==> config.mk <==
export PLATFORM = asap7
export DESIGN_NAME = mem_arbiter
export DESIGN_NICKNAME = d
export VERILOG_FILES = /design/src/rtl/mem_arbiter.sv
export SDC_FILE = /design/constraint.sdc
export NUM_CORES = 1
export LEC_CHECK = 0
export ABC_AREA = 1
export ABC_CLOCK_PERIOD_IN_PS = 320
export BUFFER_PORTS_ARGS = -buffer_cell BUFx3_ASAP7_75t_R
export CAP_MARGIN = 10
export CORE_ASPECT_RATIO = 0.9
export CORE_MARGIN = 1
export CORE_UTILIZATION = 50
export CORNER = TC
export DETAILED_ROUTE_END_ITERATION = 8
export PLACE_DENSITY_LB_ADDON = 0.3
export RECOVER_POWER = 100
export SKIP_CTS_REPAIR_TIMING = 1
export SLEW_MARGIN = 20
export SYNTH_ARGS = -nofsm -noshare
export SYNTH_HDL_FRONTEND = slang
export SYNTH_SLANG_ARGS = --single-unit
==> constraint.sdc <==
# times in ps, capacitances in fF
create_clock -name i_clk -period 320 [get_ports i_clk]
set_input_delay 64 -clock i_clk [delete_from_list [all_inputs] [get_ports i_clk]]
set_output_delay 64 -clock i_clk [all_outputs]
set_load 3 [all_outputs]
==> src/rtl/mem_arbiter.sv <==
// Two-master memory arbiter in front of a single LSU port.
// One command is accepted in IDLE, performed in a single ACCESS cycle,
// and completed back to its master. Conflicts go round-robin, or to
// master 0 when P_FIXED_PRIO is set.
module mem_arbiter #(
  parameter int unsigned P_FIXED_PRIO = 0
) (
  input  logic        i_clk,
  input  logic        i_reset,
  // master 0 (core)
  input  logic        i_m0_req,
  input  logic [31:0] i_m0_addr,
  input  logic [31:0] i_m0_wdata,
  input  logic        i_m0_wren,
  input  logic [1:0]  i_m0_op,
  input  logic        i_m0_ld_un,
  output logic        o_m0_gnt,
  output logic        o_m0_rvalid,
  output logic [31:0] o_m0_rdata,
  output logic        o_m0_err,
  // master 1 (loader)
  input  logic        i_m1_req,
  input  logic [31:0] i_m1_addr,
  input  logic [31:0] i_m1_wdata,
  input  logic        i_m1_wren,
  input  logic [1:0]  i_m1_op,
  input  logic        i_m1_ld_un,
  output logic        o_m1_gnt,
  output logic        o_m1_rvalid,
  output logic [31:0] o_m1_rdata,
  output logic        o_m1_err,
  // LSU side
  output logic [31:0] o_lsu_addr,
  output logic [31:0] o_st_data,
  output logic        o_lsu_wren,
  output logic [1:0]  o_lsu_op,
  output logic        o_ld_un,
  input  logic [31:0] i_ld_data,
  output logic        o_busy
);

  typedef enum logic {
    S_IDLE   = 1'b0,
    S_ACCESS = 1'b1
  } state_e;

  state_e      state_q, state_d;
  // Last granted master (1 = m1); also identifies the owner during ACCESS.
  logic        ptr_q, ptr_d;
  logic        acc_err_q, acc_err_d;
  logic [31:0] lsu_addr_q, lsu_addr_d;
  logic [31:0] st_data_q, st_data_d;
  logic        lsu_wren_q, lsu_wren_d;
  logic [1:0]  lsu_op_q, lsu_op_d;
  logic        ld_un_q, ld_un_d;
  logic        m0_gnt_q, m0_gnt_d, m1_gnt_q, m1_gnt_d;
  logic        m0_rvalid_q, m0_rvalid_d, m1_rvalid_q, m1_rvalid_d;
  logic        m0_err_q, m0_err_d, m1_err_q, m1_err_d;
  logic [31:0] m0_rdata_q, m0_rdata_d, m1_rdata_q, m1_rdata_d;

  logic        sel_m1;
  logic [31:0] win_addr, win_wdata;
  logic        win_wren, win_ld_un;
  logic [1:0]  win_op;
  logic        win_bad;
  logic [15:0] win_page;

  // Winner selection and command mux; also flags unmapped or read-only writes.
  always_comb begin
    sel_m1 = 1'b0;
    if (i_m0_req && i_m1_req) begin
      sel_m1 = (P_FIXED_PRIO != 0) ? 1'b0 : ~ptr_q;
    end else begin
      sel_m1 = i_m1_req;
    end
    win_addr  = sel_m1 ? i_m1_addr  : i_m0_addr;
    win_wdata = sel_m1 ? i_m1_wdata : i_m0_wdata;
    win_wren  = sel_m1 ? i_m1_wren  : i_m0_wren;
    win_op    = sel_m1 ? i_m1_op    : i_m0_op;
    win_ld_un = sel_m1 ? i_m1_ld_un : i_m0_ld_un;
    win_page  = win_addr[31:16];
    win_bad   = !((win_page == 16'h0000) || (win_page == 16'h1000) ||
                  (win_page == 16'h1001))
                || ((win_page == 16'h1001) && win_wren);
  end

  // Next-state and output logic; handshake pulses default low every cycle.
  always_comb begin
    state_d     = state_q;
    ptr_d       = ptr_q;
    acc_err_d   = acc_err_q;
    lsu_addr_d  = lsu_addr_q;
    st_data_d   = st_data_q;
    lsu_wren_d  = 1'b0;
    lsu_op_d    = lsu_op_q;
    ld_un_d     = ld_un_q;
    m0_gnt_d    = 1'b0;
    m1_gnt_d    = 1'b0;
    m0_rvalid_d = 1'b0;
    m1_rvalid_d = 1'b0;
    m0_err_d    = 1'b0;
    m1_err_d    = 1'b0;
    m0_rdata_d  = m0_rdata_q;
    m1_rdata_d  = m1_rdata_q;
    unique case (state_q)
      S_IDLE: begin
        if (i_m0_req || i_m1_req) begin
          lsu_addr_d = win_addr;
          st_data_d  = win_wdata;
          lsu_wren_d = win_wren && !win_bad;
          lsu_op_d   = win_op;
          ld_un_d    = win_ld_un;
          acc_err_d  = win_bad;
          ptr_d      = sel_m1;
          m0_gnt_d   = !sel_m1;
          m1_gnt_d   = sel_m1;
          state_d    = S_ACCESS;
        end
      end
      S_ACCESS: begin
        if (ptr_q) begin
          m1_rvalid_d = 1'b1;
          m1_err_d    = acc_err_q;
          m1_rdata_d  = acc_err_q ? '0 : i_ld_data;
        end else begin
          m0_rvalid_d = 1'b1;
          m0_err_d    = acc_err_q;
          m0_rdata_d  = acc_err_q ? '0 : i_ld_data;
        end
        state_d = S_IDLE;
      end
      default: state_d = S_IDLE;
    endcase
  end

  // State and output registers; reset aborts any access in flight.
  always_ff @(posedge i_clk or negedge i_reset) begin
    if (!i_reset) begin
      state_q     <= S_IDLE;
      ptr_q       <= 1'b1;
      acc_err_q   <= 1'b0;
      lsu_addr_q  <= '0;
      st_data_q   <= '0;
      lsu_wren_q  <= 1'b0;
      lsu_op_q    <= '0;
      ld_un_q     <= 1'b0;
      m0_gnt_q    <= 1'b0;
      m1_gnt_q    <= 1'b0;
      m0_rvalid_q <= 1'b0;
      m1_rvalid_q <= 1'b0;
      m0_err_q    <= 1'b0;
      m1_err_q    <= 1'b0;
      m0_rdata_q  <= '0;
      m1_rdata_q  <= '0;
    end else begin
      state_q     <= state_d;
      ptr_q       <= ptr_d;
      acc_err_q   <= acc_err_d;
      lsu_addr_q  <= lsu_addr_d;
      st_data_q   <= st_data_d;
      lsu_wren_q  <= lsu_wren_d;
      lsu_op_q    <= lsu_op_d;
      ld_un_q     <= ld_un_d;
      m0_gnt_q    <= m0_gnt_d;
      m1_gnt_q    <= m1_gnt_d;
      m0_rvalid_q <= m0_rvalid_d;
      m1_rvalid_q <= m1_rvalid_d;
      m0_err_q    <= m0_err_d;
      m1_err_q    <= m1_err_d;
      m0_rdata_q  <= m0_rdata_d;
      m1_rdata_q  <= m1_rdata_d;
    end
  end

  assign o_m0_gnt    = m0_gnt_q;
  assign o_m0_rvalid = m0_rvalid_q;
  assign o_m0_rdata  = m0_rdata_q;
  assign o_m0_err    = m0_err_q;
  assign o_m1_gnt    = m1_gnt_q;
  assign o_m1_rvalid = m1_rvalid_q;
  assign o_m1_rdata  = m1_rdata_q;
  assign o_m1_err    = m1_err_q;
  assign o_lsu_addr  = lsu_addr_q;
  assign o_st_data   = st_data_q;
  assign o_lsu_wren  = lsu_wren_q;
  assign o_lsu_op    = lsu_op_q;
  assign o_ld_un     = ld_un_q;
  assign o_busy      = (state_q != S_IDLE);

endmodule

==> Word level (Yosys, flattened, before mapping) <==
Index checks and enable logic that the tools add are counted.
{ "totals": {"mem_bits_ro": 0, "latchBits": 0, "elab_cells": 57, "n_memories": 0, "register_bits": 141, "ram_bits": 0} }
{ "classes": {"addsub": 0, "n_bitwise": 2, "shifts": 0, "n_div": 0, "eq_ne": 2, "order_cmp": 0, "n_mul": 0, "n_mux": 23, "reduce_logical": 14} }
{ "ops": {"columns": ["operator", "count"], "rows": [
  ["$mux W32", 3],
  ["$eq A16 B13 Y1 const B", 2],
  ["$mux W1", 18],
  ["$logic_not A16 Y1", 1],
  ["$reduce_and A2 Y1", 3],
  ["$logic_or A1 B1 Y1", 4],
  ["$logic_and A1 B1 Y1", 3],
  ["$logic_not A1 Y1", 3],
  ["$mux W2", 1],
  ["$not A1 Y1", 2],
  ["$pmux W1 S2", 1]
]} }

==> Depth between registers and ports, before layout <==
{ "logic_depth": {"ltp_word": 12, "mapped_depth": 10, "ltp_nobuf": 9} }

==> Worst setup path before layout <==
OpenSTA, ideal clock, no wires.
{ "synth_timing": {"path_type": "reg-to-reg", "start": "reg ptr_q", "end": "reg acc_err_q", "arrival_time_ps": 252.4, "required_ps": 297.9, "synth_period_minus_slack_ps": 274.5, "n_path_buf": 1, "path_stages_with_launch": 10, "setup_slack_ps": 45.5, "path_cell_list": "DFFASRHQNx1 -> INVx3 -> AOI21x1 -> BUFx6f -> NAND2x2 -> NAND2x2 -> NOR3x2 -> NAND2x1 -> NOR2x1 -> AOI21x1"} }
{ "synth_between": {"elab_chain_len": 8} }
{ "synth_lines": {"columns": ["element", "line_no", "text"], "rows": [
  ["start: declaration", "49", "logic ptr_q, ptr_d;"],
  ["start signal: assignment", "157", "ptr_q <= ptr_d;"],
  ["$not A1 Y1 (no line) (*)", null, null],
  ["$mux W1 (*)", "71", "if (i_m0_req && i_m1_req) begin"],
  ["$mux W32", "76", "win_addr = sel_m1 ? i_m1_addr : i_m0_addr;"],
  ["$eq A16 B13 Y1 / $logic_not A16 Y1 (equally long branches)", "82", "win_bad = !((win_page == 16'h0000) || (win_page == 16'h1000) ||"],
  ["$logic_or A1 B1 Y1 (2 in a row)", "82", null],
  ["$logic_not A1 Y1", "82", null],
  ["$logic_or A1 B1 Y1 (*)", "84", "|| ((win_page == 16'h1001) && win_wren);"],
  ["end signal: assignment", "158", "acc_err_q <= acc_err_d;"],
  ["end: declaration", "50", "logic acc_err_q, acc_err_d;"]
]} }
Every way passes the cells marked *; elsewhere a longest branch is shown, timed or not.
A chain may end at the register's enable or synchronous reset.

==> Worst setup path after layout <==
{ "layout_timing": {"start": "reg ptr_q", "end": "reg st_data_q[28] (netlist: o_st_data[28])"} }
{ "layout_between": {"elab_chain_len": 3} }
{ "layout_lines": {"columns": ["element", "line_no", "text"], "rows": [
  ["$not A1 Y1 (no line)", null, null],
  ["$mux W1", "71", null],
  ["$mux W32", "77", "win_wdata = sel_m1 ? i_m1_wdata : i_m0_wdata;"],
  ["end signal: assignment", "160", "st_data_q <= st_data_d;"],
  ["end: declaration", "52", "logic [31:0] st_data_q, st_data_d;"]
]} }
No other way between the ends.

==> qor.txt <==
Relative slew slack -> 22.43%
Largest net degree at the start of global routing -> 68
H-Tree Depth -> 4
Slew @ Worst Pin -> 248.2 ps
PD cells -> 10130 nW/um2
WP data required -> 382 ps
ANT cells -> 0
I/O pin cnt -> 311
Power Total -> 1.413 mW
Core ar. -> 191.1 um2
Routed Antenna Nets -> 0
Grt ovf -> 0
Global-route wire length before repair -> 3786 um
DR DRC count -> 0
CP max stage delay -> 75 ps
Vias per cell -> 6.280
Die X -> 16.79 um
Post-Syn Instances -> 705
Per-cell routed wire length -> 1.946 um
Die Area -> 257.0 um2
P_leak -> 104.5 nW
CTS tree -> built
Async set-reset flop share out of synthesis -> 100.0%
Core Rows -> 48
Die Span Y -> 15.31 um
IO Port Bufs -> 310
Final setup violation count -> 0
Synth top area share -> 54.32%
Peak VDD IR -> 4577 uV
Hold WS -> 4.511 ps
Top cells by area, synth -> DFFASRHQNx1, AO21x1, INVx1
DRT Pass-1 Iters -> 4
Clk root buf -> BUFx4
Hold Violations, Final -> 0
Hpwl dp -> 1900 um
Final nets -> 1365
Max clock buf depth -> 2
Max Cap Viol -> 0
Main synth FF type -> DFFASRHQNx1
Total GRT Usage -> 11.65%
Vias in the first global route -> 7541
Inserted Clock Buffers -> 17
Period utilisation layout -> 93.68%
Crit path capture type -> register
Crit-path cells -> INVx3 -> AOI21x1 -> BUFx2 -> BUFx2 -> OA21x2 -> OA21x2 -> AO21x1
Clock latency on the worst-skew pair -> 82 ps
Library cells used by synthesis -> 21
Fmax -> 3.336 GHz
Final WL -> 2534 um
RSZ-0062 raised after global routing -> false
Via count -> 8176
Share of post-route cells with drive strength above 1 -> 41.04%
Setup tns final -> 0 ps
Starting DRT DRC Count -> 253
Top-count cell post-synth -> INVx1
Final Critical Period -> 299.8 ps
Area Growth Syn to Fin -> 41.70%
Status -> completed
Clk_skew -> 4.302 ps
Average instance area after synthesis -> 0.1396 um2
Critical path class -> register to register
Reg clk slew, reported paths -> 16 ps
Most frequent cells after synthesis -> INVx1, DFFASRHQNx1, AO21x1
Crit path DAT -> 361 ps
Fin. max-slew vios -> 0
Register area share after synthesis -> 54.32%
Total clock sinks -> 141
Critical path's slowest cell -> DFFASRHQNx1
Initial Utilization -> 51.50%
Yosys warnings -> 1
Crit start category -> register
Netlist Area Pre-Place -> 98.40 um2
Dominant cell type by area after synthesis -> DFFASRHQNx1
Crit Path Max Fanout -> 9
GPL Wtd Cong -> 0.5696
Yosys reg bits -> 141
Worst hold-check path type -> primary input to register
-- where the power goes --
group / switching, mW / internal [mW]
sequential: 0.0189 / 0.447
combinational: 0.254 / 0.206
clock: 0.230 / 0.258
-- path summary, 6_finish.rpt --
path                                startpoint        endpoint  slack, ps  depth (start not counted)
worst max-delay path                     ptr_q   o_st_data[28]         20                          7
worst min-delay path            i_m1_wdata[18]   o_st_data[18]          5                          2
worst max register to register           ptr_q   o_st_data[28]         20                          7
worst min register to register   o_m1_rdata[0]   o_m1_rdata[0]         69                          2
max in group asynchronous              i_reset  o_m1_rdata[31]        101                          3
min in group asynchronous              i_reset   o_lsu_addr[0]         28                          2
-- cell usage in the layout, fill, tap and decap left out, drive strengths merged, types with 9 or more instances in the layout --
| cell | synthesis | final |
|---|---|---|
| BUF | 43 | 391 |
| INV | 162 | 173 |
| DFFASRHQN | 141 | 141 |
| TIEHI | 1 | 141 |
| AO21 | 106 | 106 |
| AND3 | 64 | 64 |
| OA21 | 51 | 51 |
| NAND2 | 42 | 42 |
| AND2 | 32 | 32 |
| AO221 | 26 | 26 |
| NOR2 | 23 | 23 |
| OAI21 | 9 | 9 |
-- state kept, by name, indices dropped and copies added, names as in the netlist --
name         cells
o_m1_gnt         1
o_st_data       32
acc_err_q        1
o_ld_un          1
o_m0_err         1
o_m1_err         1
o_m1_rdata      32
o_m0_rvalid      1
o_m0_rdata      32
o_lsu_addr      32
o_lsu_wren       1
o_m1_rvalid      1
o_lsu_op         2
o_m0_gnt         1
ptr_q            1
o_busy           1
-- metal layers --
metal	track usage, %	up-vias	routed length [um]
M1	-	3067	-
M3	21.34	735	1146
M6	0	0	0
M5	5.230	0	189
M2	24.87	4187	786
M7	0	-	0
M4	6.493	187	411
-- kinds of logic (layout without fill, tap and decap cells) --
kind of cell	after synthesis	in the layout	synth area share, %
flops	141	141	54.32
compound gates	194	194	19.87
simple gates	164	164	15.17
buf+inv	205	566	10.59
other cells	1	141	0.04445
-- critical path, delay by kind of cell (launching register included) --
kind                   cells  cell delay [ps]
buffers and inverters      3              101
AO/OA/AOI/OAI              4              100
flip-flops                 1               75
-- final cells by class --
| class | count | area [um2] |
|---|---|---|
| inverter | 162 | 7.130 |
| sequential | 141 | 53.45 |
| tap | 96 | 2.799 |
| tie | 141 | 6.167 |
| clock inverter | 13 | 1.720 |
| timing repair buffer | 372 | 30.02 |
| clock buffer | 19 | 3.645 |
| fill | 1059 | 51.63 |
| multi-input combinational | 358 | 34.50 |
-- through the flow --
step / std cells / util (%) / setup slack, ps / cell area, um2
floorplan: 845 / - / 45.55 / 104.5
global placement: 1229 / 69.90 / 31.04 / 133.6
detailed placement: 1229 / 69.90 / 24.65 / 133.6
CTS: 1261 / 72.71 / 34.03 / 138.9
global route: 1302 / 72.98 / 12.66 / 139.4
finish: 1302 / 72.98 / 20.22 / 139.4
Note: power is estimated with default switching activity, not from simulation.
